### src/rtl/vga_fetch_arbiter_pkg.sv
// Shared constants and types for the VGA line-fetch / VRAM arbitration slice.
//   VRAM_ADDR_W / VRAM_DATA_W : VRAM word address and data widths
//   H_ACTIVE / V_ACTIVE       : 640x480 active-area timing, shared with the timing generator
//   PIX_PER_WORD              : 4bpp pixels packed per 32-bit VRAM word
//   arb_state_t               : VRAM port owner state
package vga_fetch_arbiter_pkg;

  localparam int VRAM_ADDR_W  = 17;
  localparam int VRAM_DATA_W  = 32;
  localparam int H_ACTIVE     = 640;
  localparam int V_ACTIVE     = 480;
  localparam int PIX_PER_WORD = 8;

  typedef enum logic [1:0] {
    ST_IDLE  = 2'd0,
    ST_FETCH = 2'd1,
    ST_CPU   = 2'd2
  } arb_state_t;

endpackage

### src/rtl/vga_fetch_addr_gen.sv
// Line address / word counter for the video fetch.
//   clk, rst   : clock, asynchronous active-high reset
//   load       : latch a new line (line_addr = base_addr + line_idx*LINE_STRIDE, word = 0)
//   line_idx   : line number to load
//   base_addr  : frame base word address
//   inc        : advance to the next word of the line
//   word       : current word index within the line
//   word_addr  : VRAM address of the current word (wraps modulo 2^ADDR_W)
//   done       : current word is the last one of the line
module vga_fetch_addr_gen
  import vga_fetch_arbiter_pkg::*;
#(
  parameter int ADDR_W         = VRAM_ADDR_W,
  parameter int WORDS_PER_LINE = 80,
  parameter int LINE_STRIDE    = 80
) (
  input  logic              clk,
  input  logic              rst,
  input  logic              load,
  input  logic [9:0]        line_idx,
  input  logic [ADDR_W-1:0] base_addr,
  input  logic              inc,
  output logic [6:0]        word,
  output logic [ADDR_W-1:0] word_addr,
  output logic              done
);

  logic [ADDR_W-1:0] line_addr;

  always_ff @(posedge clk or posedge rst) begin
    if (rst) begin
      line_addr <= '0;
      word      <= '0;
    end else if (load) begin
      line_addr <= base_addr + ADDR_W'(line_idx) * ADDR_W'(LINE_STRIDE);
      word      <= '0;
    end else if (inc) begin
      word <= word + 7'd1;
    end
  end

  assign word_addr = line_addr + ADDR_W'(word);
  assign done      = (word == 7'(WORDS_PER_LINE - 1));

endmodule

### src/rtl/vga_fetch_arbiter.sv
// Per-line video fetch sequencer sharing one VRAM port with CPU accesses.
// Video fetch has priority; a pending CPU request wins after BURST_MAX
// consecutive fetch grants.
//   clk, rst                 : pixel clock, asynchronous active-high reset
//   line_start/line_idx/base_addr/fetch_en : line fetch request from the timing generator
//   fetch_busy, fetch_overrun: fetch status
//   lb_wr_en/addr/data       : line buffer write port
//   cpu_req/we/addr/wdata, cpu_ack/rdata : CPU access port
//   mem_req/we/addr/wdata, mem_ack/rdata : VRAM controller port
module vga_fetch_arbiter
  import vga_fetch_arbiter_pkg::*;
#(
  parameter int ADDR_W         = VRAM_ADDR_W,
  parameter int DATA_W         = VRAM_DATA_W,
  parameter int WORDS_PER_LINE = H_ACTIVE / PIX_PER_WORD,
  parameter int LINE_STRIDE    = 80,
  parameter int V_ACTIVE       = vga_fetch_arbiter_pkg::V_ACTIVE,
  parameter int BURST_MAX      = 4
) (
  input  logic              clk,
  input  logic              rst,
  input  logic              line_start,
  input  logic [9:0]        line_idx,
  input  logic [ADDR_W-1:0] base_addr,
  input  logic              fetch_en,
  output logic              fetch_busy,
  output logic              fetch_overrun,
  output logic              lb_wr_en,
  output logic [6:0]        lb_wr_addr,
  output logic [DATA_W-1:0] lb_wr_data,
  input  logic              cpu_req,
  input  logic              cpu_we,
  input  logic [ADDR_W-1:0] cpu_addr,
  input  logic [DATA_W-1:0] cpu_wdata,
  output logic              cpu_ack,
  output logic [DATA_W-1:0] cpu_rdata,
  output logic              mem_req,
  output logic              mem_we,
  output logic [ADDR_W-1:0] mem_addr,
  output logic [DATA_W-1:0] mem_wdata,
  input  logic              mem_ack,
  input  logic [DATA_W-1:0] mem_rdata
);

  localparam int BC_W = $clog2(BURST_MAX + 1);

  arb_state_t        state;
  logic [BC_W-1:0]   burst_cnt;
  logic              suppress;   // outstanding fetch belongs to an abandoned line

  logic              accept, fetch_ack, cpu_done, wr_word, last_ack, overrun;
  logic              fetch_pend, cpu_ok, arb_en, grant_fetch, grant_cpu;
  logic [6:0]        word;
  logic [ADDR_W-1:0] word_addr, next_fetch_addr;
  logic              done;

  vga_fetch_addr_gen #(
    .ADDR_W        (ADDR_W),
    .WORDS_PER_LINE(WORDS_PER_LINE),
    .LINE_STRIDE   (LINE_STRIDE)
  ) u_addr_gen (
    .clk      (clk),
    .rst      (rst),
    .load     (accept),
    .line_idx (line_idx),
    .base_addr(base_addr),
    .inc      (wr_word),
    .word     (word),
    .word_addr(word_addr),
    .done     (done)
  );

  always_comb begin
    accept    = line_start && fetch_en && (32'(line_idx) < V_ACTIVE);
    fetch_ack = (state == ST_FETCH) && mem_ack;
    cpu_done  = (state == ST_CPU) && mem_ack;
    wr_word   = fetch_ack && !suppress;
    last_ack  = wr_word && done;
    // A line_start landing on the final ack starts the next line cleanly.
    overrun   = accept && fetch_busy && !last_ack;
    // While a new line is being latched its address is not valid yet, so the
    // next fetch grant waits one cycle.
    fetch_pend = fetch_busy && !accept && !last_ack;
    cpu_ok     = cpu_req && !cpu_ack && !cpu_done;
    arb_en     = (state == ST_IDLE) || mem_ack;
    grant_fetch = arb_en && fetch_pend && (!cpu_ok || (burst_cnt < BC_W'(BURST_MAX)));
    grant_cpu   = arb_en && !grant_fetch && cpu_ok;
    // Granting in the ack cycle: the counter has not advanced yet.
    next_fetch_addr = word_addr + ADDR_W'(wr_word);
  end

  always_ff @(posedge clk or posedge rst) begin
    if (rst) begin
      state         <= ST_IDLE;
      burst_cnt     <= '0;
      suppress      <= 1'b0;
      fetch_busy    <= 1'b0;
      fetch_overrun <= 1'b0;
      lb_wr_en      <= 1'b0;
      lb_wr_addr    <= '0;
      lb_wr_data    <= '0;
      cpu_ack       <= 1'b0;
      cpu_rdata     <= '0;
      mem_req       <= 1'b0;
      mem_we        <= 1'b0;
      mem_addr      <= '0;
      mem_wdata     <= '0;
    end else begin
      fetch_overrun <= overrun;
      cpu_ack       <= cpu_done;

      if (accept)        fetch_busy <= 1'b1;
      else if (last_ack) fetch_busy <= 1'b0;

      if (fetch_ack)                          suppress <= 1'b0;
      else if (overrun && state == ST_FETCH)  suppress <= 1'b1;

      lb_wr_en <= wr_word && !overrun;
      if (wr_word) begin
        lb_wr_addr <= word;
        lb_wr_data <= mem_rdata;
      end

      if (cpu_done && !mem_we) cpu_rdata <= mem_rdata;

      if (grant_fetch) begin
        state     <= ST_FETCH;
        mem_req   <= 1'b1;
        mem_we    <= 1'b0;
        mem_addr  <= next_fetch_addr;
        mem_wdata <= '0;
        if (burst_cnt < BC_W'(BURST_MAX)) burst_cnt <= burst_cnt + 1'b1;
      end else if (grant_cpu) begin
        state     <= ST_CPU;
        mem_req   <= 1'b1;
        mem_we    <= cpu_we;
        mem_addr  <= cpu_addr;
        mem_wdata <= cpu_wdata;
        burst_cnt <= '0;
      end else if (arb_en) begin
        state   <= ST_IDLE;
        mem_req <= 1'b0;
        mem_we  <= 1'b0;
      end
    end
  end

endmodule

### config.mk
export PLATFORM = asap7
export DESIGN_NAME = vga_fetch_arbiter
export DESIGN_NICKNAME = d
export VERILOG_FILES = /design/src/rtl/vga_fetch_arbiter_pkg.sv /design/src/rtl/vga_fetch_addr_gen.sv /design/src/rtl/vga_fetch_arbiter.sv
export SDC_FILE = /design/constraint.sdc
export NUM_CORES = 1
export LEC_CHECK = 0
export BUFFER_PORTS_ARGS = -buffer_cell BUFx3_ASAP7_75t_R
export CAP_MARGIN = 20
export CORE_UTILIZATION = 52
export CORNER = TC
export CTS_CLUSTER_SIZE = 16
export DETAILED_ROUTE_END_ITERATION = 8
export GPL_ROUTABILITY_DRIVEN = 0
export PLACE_DENSITY = 0.78
export SYNTH_ARGS = -nofsm -noshare
export SYNTH_HDL_FRONTEND = slang
export SYNTH_HIERARCHICAL = 1
export SYNTH_MINIMUM_KEEP_SIZE = 0
export SYNTH_SLANG_ARGS = --single-unit
### constraint.sdc
# times in ps, capacitances in fF
create_clock -name clk -period 800 [get_ports clk]
set_input_delay 0 -clock clk [delete_from_list [all_inputs] [get_ports clk]]
set_output_delay 0 -clock clk [all_outputs]
set_load 10 [all_outputs]
; Word level (Yosys, flattened, before mapping)
; Cells that the tools add are included.
[classes]
add_sub_neg = 5
n_reduce_logical = 37
eq_ne = 4
n_mul = 1
mux = 21
order_cmp = 2
[op_table]
columns = op, count
row1 = 32-bit two-way mux, 2
row2 = 17-bit two-way mux, 2
row3 = 1-bit logical AND, 19
row4 = 17-bit by 1-bit adder with 17-bit output, 1
row5 = 17-bit adder, 1
row6 = 17-bit by 7-bit adder with 17-bit output, 1
row7 = 7-bit two-way mux, 2
row8 = "10-bit by 3-bit multiplier with 13-bit output, second input constant", 1
row9 = "10-bit by 9-bit < comparator with 1-bit output, second input constant", 1
row10 = 1-bit logical NOT, 9
row11 = 1-bit two-way mux, 9
row12 = 3-bit two-way mux, 3
row13 = 2-bit nonzero test, 4
row14 = "7-bit by 1-bit adder with 7-bit output, second input constant", 1
row15 = "7-bit equality test, second input constant", 1
row16 = 2-bit two-way mux, 3
row17 = "3-bit by 1-bit adder with 3-bit output, second input constant", 1
row18 = "3-bit < comparator, second input constant", 1
row19 = 3-bit nonzero test, 1
row20 = "2-bit by 1-bit equality test with 1-bit output, second input constant", 1
row21 = "2-bit equality test, second input constant", 1
row22 = 2-bit logical NOT, 1
row23 = 1-bit logical OR, 2
row24 = "2-bit by 1-bit inequality test with 1-bit output, second input constant", 1
row25 = 2-bit AND reduction, 1
[totals]
input_bits = 115
elab_cells = 86
out_inout_bits = 126
register_bits = 156

; Longest topological paths before layout
; Gate-level depths: netlist of run 1.
[logic_depth]
word_depth = 13
ltp_mapped = 18
depth_no_buf = 18

; Cells and area by module
; The synthesis of run 1 kept the hierarchy.
[modules_own_cells]
columns = mod, cells_per_inst, seq_area_each_um2, area_per_inst_um2, instances
row1 = vga_fetch_arbiter, 616, 50.039, 92.466, 1
row2 = vga_fetch_addr_gen, 285, 9.098, 37.354, 1

; Worst setup path before layout of run 1
; OpenSTA, ideal clock, no wires.
[synth_timing]
path_kind = reg2reg
start = register u_addr_gen.word[1]
end = register mem_addr[16]
path_slack_ps = 178.9
t_arrival_ps = 593.1
stages_incl_launch_ff = 19
setup_ps = 28.0
path_buffers = 0
required_time_ps = 772.0
synth_period_minus_slack_ps = 621.1
cell_sequence = DFFASRHQNx1 -> INVx1 -> FAx1 -> MAJx2 -> MAJx2 -> MAJx2 -> MAJx2 -> INVx1 -> FAx1 -> OR3x1 -> OR3x1 -> OR3x1 -> OR2x2 -> XOR2x2 -> AND3x1 -> AND2x2 -> AND3x1 -> XNOR2x2 -> AOI221x1
[synth_between]
elab_cells_between_ends = 13
classes_between = 2 x add/sub / 1 x eq/ne / 1 x mux / 9 x reduce/logical
[synth_lines]
columns = item, line
row1 = from (decl), vga_fetch_addr_gen.sv:23  ; output logic [6:0] word,
row2 = from (signal assigned), vga_fetch_addr_gen.sv:38  ; word <= word + 7'd1;
row3 = 17-bit by 7-bit adder with 17-bit output, vga_fetch_addr_gen.sv:42  ; assign word_addr = line_addr + ADDR_W'(word);
row4 = via word_addr[14], vga_fetch_arbiter.sv:54  ; logic [ADDR_W-1:0] word_addr, next_fetch_addr;
row5 = 17-bit by 1-bit adder with 17-bit output, vga_fetch_arbiter.sv:89  ; next_fetch_addr = word_addr + ADDR_W'(wr_word);
row6 = 17-bit two-way mux, vga_fetch_arbiter.sv:126  ; if (grant_fetch) begin
row7 = to (signal assigned), vga_fetch_arbiter.sv:130  ; mem_addr <= next_fetch_addr;
row8 = to (signal assigned), vga_fetch_arbiter.sv:137  ; mem_addr <= cpu_addr;
row9 = to (decl), vga_fetch_arbiter.sv:39  ; output logic [ADDR_W-1:0] mem_addr,
; The timed path passes the listed nets, and every way through them passes these cells.
; A chain may end at the register's enable or synchronous reset.

; Worst setup path after layout of run 1
; Ends and elaborated chain as after synthesis.

==> summary.md, run 1 <==
| Metric | Value |
|---|---|
| CTS tree | built |
| Sequential area share after synthesis | 45.6% |
| Hold Path Class | input port to register |
| Max Cap Viol | 0 |
| Sw Share | 45.6% |
| Die area | 317 um^2 |
| Via-to-Cell Ratio | 6.25 |
| Final Instance Area | approximately 190 um^2 |
| CP max-delay cell | DFFASRHQNx1 |
| Clk root buf | BUFx4 |
| Sw power | 0.000696 W |
| Critical path type | register to register |
| Outcome | completed |
| Worst path top cell family by delay | simple AND/OR/NAND/NOR gates |
| Routed Antenna Nets | 0 |
| Area occupied by multi-input gates | a little under 60 um^2 |
| Maximum clock path buffer count | 2 |
| Required @ worst endpoint | between 800 and 900 ps |
| Max FO, Critical Path | 4 |
| CP Data Arrival Time | 731 ps |
| Synth cell types | between 40 and 50 |
| Ant diodes | 0 |
| Slew @ Worst Pin | ~280 ps |
| Peak Freq | roughly 1500 MHz |
| Iter 0 DRT Violations | 230 |
| Cell-internal power | 0.000831 W |
| Global-route wire length before repair | 4.90 mm |
| GRT overflow | 0 |
| Critical Path End Type | register |
| Largest net degree at the start of global routing | 75 |
| Clk pwr share | 13.8% |
| GRT Overall Usage | 11.6% |
| Port Buffer Count | 240 |
| First drt pass iteration count | 4 |
| # DRC | 0 |
| Slew HR | 12.7% |
| Post-route insts no fill | 1813 |
| Crit path top cell by count | MAJx2 |
| Post-Syn Area per Cell | 0.144 um^2 |
| Nets | 1807 |
| IO Pins | 241 |
| Synth warnings | 33 |
| Share of layout cells above drive strength 1 | 58.4% |
| Htree depth | 4 |
| Min Tclk post-route | around 670 ps |
| Initial core utilization | roughly 53% |
| Max stage delay on crit path | 74 ps |
| TritonCTS buffer count | 17 |
| Top FF cell, synth | DFFASRHQNx1 |
| Max-slew violations | 0 |
| Setup Buffers After CTS | 0 |
| Post-synth ARST share | 100% |
| RSZ-0062 raised after global routing | no |
| FF+latch count, synth | 156 |
| Dpl cell area | 158 um^2 |
| Setup Skew | 5.97 ps |
| Via count | 11300 |
| Endpoints failing hold | 0 |
| Cell area power density | 7910 mW/mm^2 |
| Core Util, Final | 78.2% |
| Leakage | 146 nW |
| Rows | between 50 and 60 |
| CORE AREA | 247 um^2 |
| Crit-path cells | INVx1 -> FAx1 -> MAJx2 -> MAJx2 -> MAJx2 -> MAJx2 -> INVx1 -> FAx1 -> OR3x1 -> OR3x1 -> OR3x1 -> OR2x2 -> XOR2x2 -> AND3x1 -> AND2x2 -> AND3x1 -> XNOR2x2 -> AOI221x1 -> BUFx2 |
| Final setup fails | 0 |
| Storage element area | between 50 and 60 um^2 |
| Syn Inst Count | roughly 900 |
| Fin crit share | ~83% |
| Number of clock sinks | 156 |
| Critical Path Start Type | register |
| Final TNS setup | 0 ps |
| Mapped Area | 130 um^2 |
| Clk slew on worst S/H paths | 17 ps |
| Final Power | 0.00153 W |
| Sequential power share | 26.6% |
| DP Cell Count | 1371 |
| Critical path buffers and inverters | 3 |
| Die Height | 17.8 um |
| Logic pwr share | 59.6% |
| Worst VDD drop | 0.00418 V |
| HPWL after detailed placement | 1.98 mm |
| Routed WL | 3.30 mm |
| Drt wl/cell | 1.82 um |
| Die W | 17.8 um |
| # fillers | 1141 |
| Latest clock arrival within the worst-skew pair | 85 ps |
| Number of global-route vias before repair | ~10000 |
| Area growth, synth to finish | 48.7% |
-- worst min-delay path: stages --
cell	delay, ps
BUFx2	15
BUFx3	16
BUFx2	19
FAx1	22
NAND2x1	10
OA21x2	17
-- cells by family after synthesis --
kind of cell	Yosys count	synth area share, %
DFF	156	45.6
AOI/OAI and AO/OA	208	19.1
other	2	0.0674
adders and majority gates	26	3.08
and+or+nand+nor	231	16.0
buffers and inverters	220	8.97
xor gates and xnor gates	58	7.20
-- Yosys cell counts, types with 3 or more instances --
| cell type | count | area [um^2] |
|---|---|---|
| INVx1 | 171 | 7.48 |
| DFFASRHQNx1 | 156 | 59.1 |
| OA21x2 | 96 | 9.80 |
| NAND2x1 | 59 | 5.16 |
| OR2x2 | 51 | 4.46 |
| XNOR2x2 | 38 | 6.09 |
| AO22x2 | 34 | 4.96 |
| AND3x1 | 29 | 2.54 |
| BUFx2 | 28 | 2.04 |
| NOR2x1 | 24 | 2.10 |
| AND2x2 | 23 | 2.01 |
| AO21x1 | 22 | 1.92 |
| MAJx2 | 18 | 2.36 |
| OR3x1 | 17 | 1.49 |
| XOR2x2 | 17 | 2.73 |
| AND4x1 | 14 | 1.43 |
| AOI21x1 | 13 | 1.52 |
| BUFx3 | 9 | 0.787 |
| OAI21x1 | 9 | 1.05 |
| FAx1 | 8 | 1.63 |
| OA211x2 | 8 | 0.933 |
| AO221x1 | 6 | 0.875 |
| AO31x2 | 6 | 1.40 |
| BUFx6f | 6 | 0.875 |
| AOI221x1 | 4 | 0.816 |
| AND5x1 | 3 | 0.350 |
| AO32x1 | 3 | 0.350 |
| OR4x1 | 3 | 0.306 |
| OR5x1 | 3 | 0.350 |
| XNOR2x1 | 3 | 0.525 |
-- cells in the final DEF, fill, tap and decap left out, types with 3 or more instances in the layout --
cell type    netlist  final
INVx3              2      4
AO221x1            6      6
NAND2x1           59     59
OA211x2            8      8
BUFx10             0     17
FAx1               8      8
OAI21x1            9      9
MAJx2             18     18
AND2x2            23     23
XNOR2x1            3      3
INVx4              1      4
DFFASRHQNx1      156    156
OR3x1             17     17
OR2x2             51     51
INVx1            171    170
XNOR2x2           38     38
TIEHIx1            2    156
AND4x1            14     14
AO32x1             3      3
BUFx2             28    409
INVx6              0      3
OR4x1              3      3
AND5x1             3      3
BUFx8              0      3
AO21x1            22     22
AOI21x1           13     13
AOI221x1           4      4
AO31x2             6      6
AND3x1            29     29
OR5x1              3      3
XOR2x2            17     17
AO22x2            34     34
NOR2x1            24     24
BUFx3              9    244
OA21x2            96     96
-- metal layers --
metal | track usage [%] | up-vias | routed length [um]
M2 | 26.4 | 6046 | 1130
M6 | 0 | 0 | 0
M4 | 3.49 | 140 | 354
M7 | 0 | - | 0
M1 | - | 4296 | -
M5 | 3.13 | 2 | 113
M3 | 24.0 | 841 | 1700
-- stage by stage --
stage	setup slack [ps]	hold slack (ps)
final	135	1.98
after global routing	117	0.0530
after CTS	135	-46.3
after detailed placement	161	21.9
after global placement	169	21.8
after floorplan	179	6.38
-- cell type report --
type | instances | area share (%)
multi-input combinational | 523 | 30.5
sequential | 156 | 30.6
tie | 156 | 3.53
tap | 116 | 1.75
timing repair buffer | 654 | 26.6
inverter | 176 | 4.08
clock inverter | 12 | 0.861
clock buffer | 20 | 2.03
-- sequential cells by signal (all words and copies together) (netlist names) --
register              count
mem_addr                 17
mem_wdata                32
suppress                  1
burst_cnt                 3
lb_wr_data               32
mem_we                    1
u_addr_gen/line_addr     17
mem_req                   1
cpu_rdata                32
lb_wr_en                  1
cpu_ack                   1
state                     2
fetch_overrun             1
lb_wr_addr                7
fetch_busy                1
u_addr_gen/word           7
-- power groups by stage --
stage	registers (W)	logic [W]	clock network [W]
after floorplan	0.000405	0.000653	0
after global placement	0.000409	0.000816	0
after detailed placement	0.000410	0.000820	0
after CTS	0.000405	0.000886	0.000211
after global routing	0.000411	0.000936	0.000218
final	0.000406	0.000910	0.000210
-- worst paths after layout --
path	start	endpoint	slack, ps	cells past startpoint
max	u_addr_gen/word[1]	mem_addr[16]	135	19
min reg2reg	u_addr_gen/line_addr[8]	u_addr_gen/line_addr[8]	63	1
min	base_addr[6]	u_addr_gen/line_addr[6]	2	6
min in group asynchronous	rst	mem_wdata[3]	15	7
max reg2reg	u_addr_gen/word[1]	mem_addr[16]	135	19
max in group asynchronous	rst	lb_wr_data[5]	704	7
-- what timing repair did --
item | 4_1_cts | 5_1_grt
endpoints found under the hold margin | 236 | 73
setup endpoints to repair | 0 | 0
hold buffers | 283 | 127
(Power assumes the default switching activity.)
==> inputs of run 2 (changes only) <==
clock period = 687 ps   (was 800 ps; I/O delays follow)
==> summary.md, run 2 (synthesized netlist as in run 1, its figures left out) <==
| Metric | Value |
|---|---|
| Htree depth | 4 |
| IO Pins | roughly 240 |
| Max FO, Critical Path | 4 |
| Hold_sp | base_addr[14] |
| Iter 0 DRT Violations | 234 |
| Setup Skew | about 8.7 ps |
| # DRC | 0 |
| R2R depth | 19 |
| WP depth | 19 |
| Latest clock arrival within the worst-skew pair | 87 ps |
| Crit-path cells | INVx1 -> FAx1 -> MAJx2 -> MAJx2 -> MAJx2 -> MAJx2 -> INVx1 -> FAx1 -> OR3x1 -> OR3x1 -> OR3x1 -> OR2x2 -> XOR2x2 -> AND3x1 -> AND2x2 -> AND3x1 -> XNOR2x2 -> AOI221x1 -> BUFx2 |
| Critical path type | register to register |
| Sw Share | 46.1% |
| Sw power | 0.000824 W |
| Max stage delay on crit path | 76 ps |
| Biggest regs | cpu_rdata x32, lb_wr_data x32, mem_wdata x32 |
| Die W | 17.8 um |
| Min Tclk post-route | 669 ps |
| Ant diodes | 0 |
| Drt wl/cell | 1.88 um |
| Fin crit share | 97.4% |
| Peak Freq | 1490 MHz |
| Initial core utilization | 52.6% |
| R2R Path End | mem_addr[16] |
| Critical path buffers and inverters | 3 |
| Worst Hold Path EP | u_addr_gen/line_addr[15] |
| Core Util, Final | 78.9% |
| Worst path top cell family by delay | simple AND/OR/NAND/NOR gates |
| Outcome | completed |
| HPWL after detailed placement | 1.99 mm |
| Post-route insts no fill | 1830 |
| Commonest non-fill, non-tap cells in the layout | 427 x BUFx2, 243 x BUFx3, 170 x INVx1 |
| DP Cell Count | 1371 |
| Slew HR | 14.4% |
| GRT overflow | 0 |
| Maximum clock path buffer count | 2 |
| CP Data Arrival Time | 737 ps |
| Global-route wire length before repair | 4.89 mm |
| Number of global-route vias before repair | around 10000 |
| Port Buffer Count | 240 |
| CP max-delay cell | DFFASRHQNx1 |
| Routed Antenna Nets | 0 |
| Most common cell after layout, fill and taps aside | BUFx2 |
| Max Cap Viol | 0 |
| Required @ worst endpoint | 755 ps |
| Logic pwr share | 59.5% |
| M2 Wirelength | 1.15 mm |
| Crit path top cell by count | MAJx2 |
| First drt pass iteration count | 4 |
| Clk pwr share | 14.0% |
| Reg2reg start | u_addr_gen/word[1] |
| TritonCTS buffer count | 17 |
| Post-CTS Resized | 0 |
| Number of clock sinks | 156 |
| Nets | 1824 |
| Via count | roughly 11000 |
| # fillers | 1129 |
| CORE AREA | 247 um^2 |
| Die Height | 17.8 um |
| Hold Path Class | input port to register |
| R2r setup slk | 18 ps |
| Worst VDD drop | 0.00503 V |
| Slew @ Worst Pin | 274 ps |
| Sequential power share | 26.5% |
| DR WL M4 | ~360 um |
| Rows | 58 |
| Critical Path End Type | register |
| Endpoints failing hold | 0 |
| Worst hold stages | 6 |
| CTS tree | built |
| Largest net degree at the start of global routing | 92 |
| GRT Overall Usage | between 10% and 20% |
| M3 WL post-DR | 1.79 mm |
| Leakage | 148 nW |
| Via-to-Cell Ratio | 6.25 |
| Die area | 317 um^2 |
| Clk slew on worst S/H paths | around 18 ps |
| Share of layout cells above drive strength 1 | 58.8% |
| Routed WL | 3.43 mm |
| Cell area power density | 9170 mW/mm^2 |
| Area growth, synth to finish | 50.2% |
| Final setup fails | 0 |
| Clk root buf | BUFx4 |
| Critical Path Start Type | register |
| Max-slew violations | 0 |
| Cell-internal power | 0.000962 W |
run 2: cell types whose count changed in the layout (fill, tap and decap cells not counted), moves of 2 or more:
cell / change
INVx5: -2
CKINVDCx10: +2
BUFx8: -2
BUFx2: +18
run 2: what timing repair did:
action                    in CTS  in global routing
setup buffers                  0                  0
hold buffers                 282                145
hold endpoints to repair     251                192
run 2: per-layer routing:
layer	track usage [%]	share of wire, %
M2	26.8	33
M3	23.7	52
M4	3.21	10
M5	3.27	3.8
M6	0	0
M7	0	0
run 2: tightest hold or removal path, cell delays in order:
cell	delay, ps
BUFx2	15
BUFx3	19
AND2x2	23
OAI21x1	13
AOI221x1	12
BUFx2	18
run 2: area by class of cell:
class / instances / area [um^2] / share of cell area (%)
Clock inverter: 14 / 2.70 / 1.38
Timing Repair Buffer: 671 / 52.5 / 26.9
Multi-Input combinational cell: 523 / 58.9 / 30.2
Tap cell: 116 / 3.38 / 1.74
Clock buffer: 18 / 3.54 / 1.82
Inverter: 176 / 7.87 / 4.04
Sequential cell: 156 / 59.1 / 30.3
Tie cell: 156 / 6.82 / 3.50
run 2: worst max path at each step:
stage / startpoint / end
after detailed placement: u_addr_gen/word[1] / mem_addr[16]
after global placement: u_addr_gen/word[1] / mem_addr[16]
after CTS: u_addr_gen/word[1] / mem_addr[16]
after floorplan: u_addr_gen/word[1] / mem_addr[16]
final: u_addr_gen/word[1] / mem_addr[16]
after global routing: u_addr_gen/word[1] / mem_addr[16]
run 2: power by group through the flow:
stage / Combinational (W) / Sequential, W / Clock, W
6_report: 0.00106 / 0.000474 / 0.000251
5_1_grt: 0.00109 / 0.000480 / 0.000260
4_1_cts: 0.00103 / 0.000472 / 0.000252
3_5_place_dp: 0.000955 / 0.000478 / 0
3_3_place_gp: 0.000951 / 0.000476 / 0
2_1_floorplan: 0.000761 / 0.000472 / 0
run 2: through the flow:
step	setup WS (ps)	setup TNS, ps	hold WS, ps	total power [W]	area, um^2
3_3_place_gp	56.2	0	21.7	0.00143	158
4_1_cts	19.7	0	-46.5	0.00176	184
3_5_place_dp	45.8	0	21.9	0.00143	158
6_report	17.9	0	0.207	0.00179	195
5_1_grt	-0.182	-0.182	-0.558	0.00183	195
2_1_floorplan	65.9	0	6.38	0.00123	137
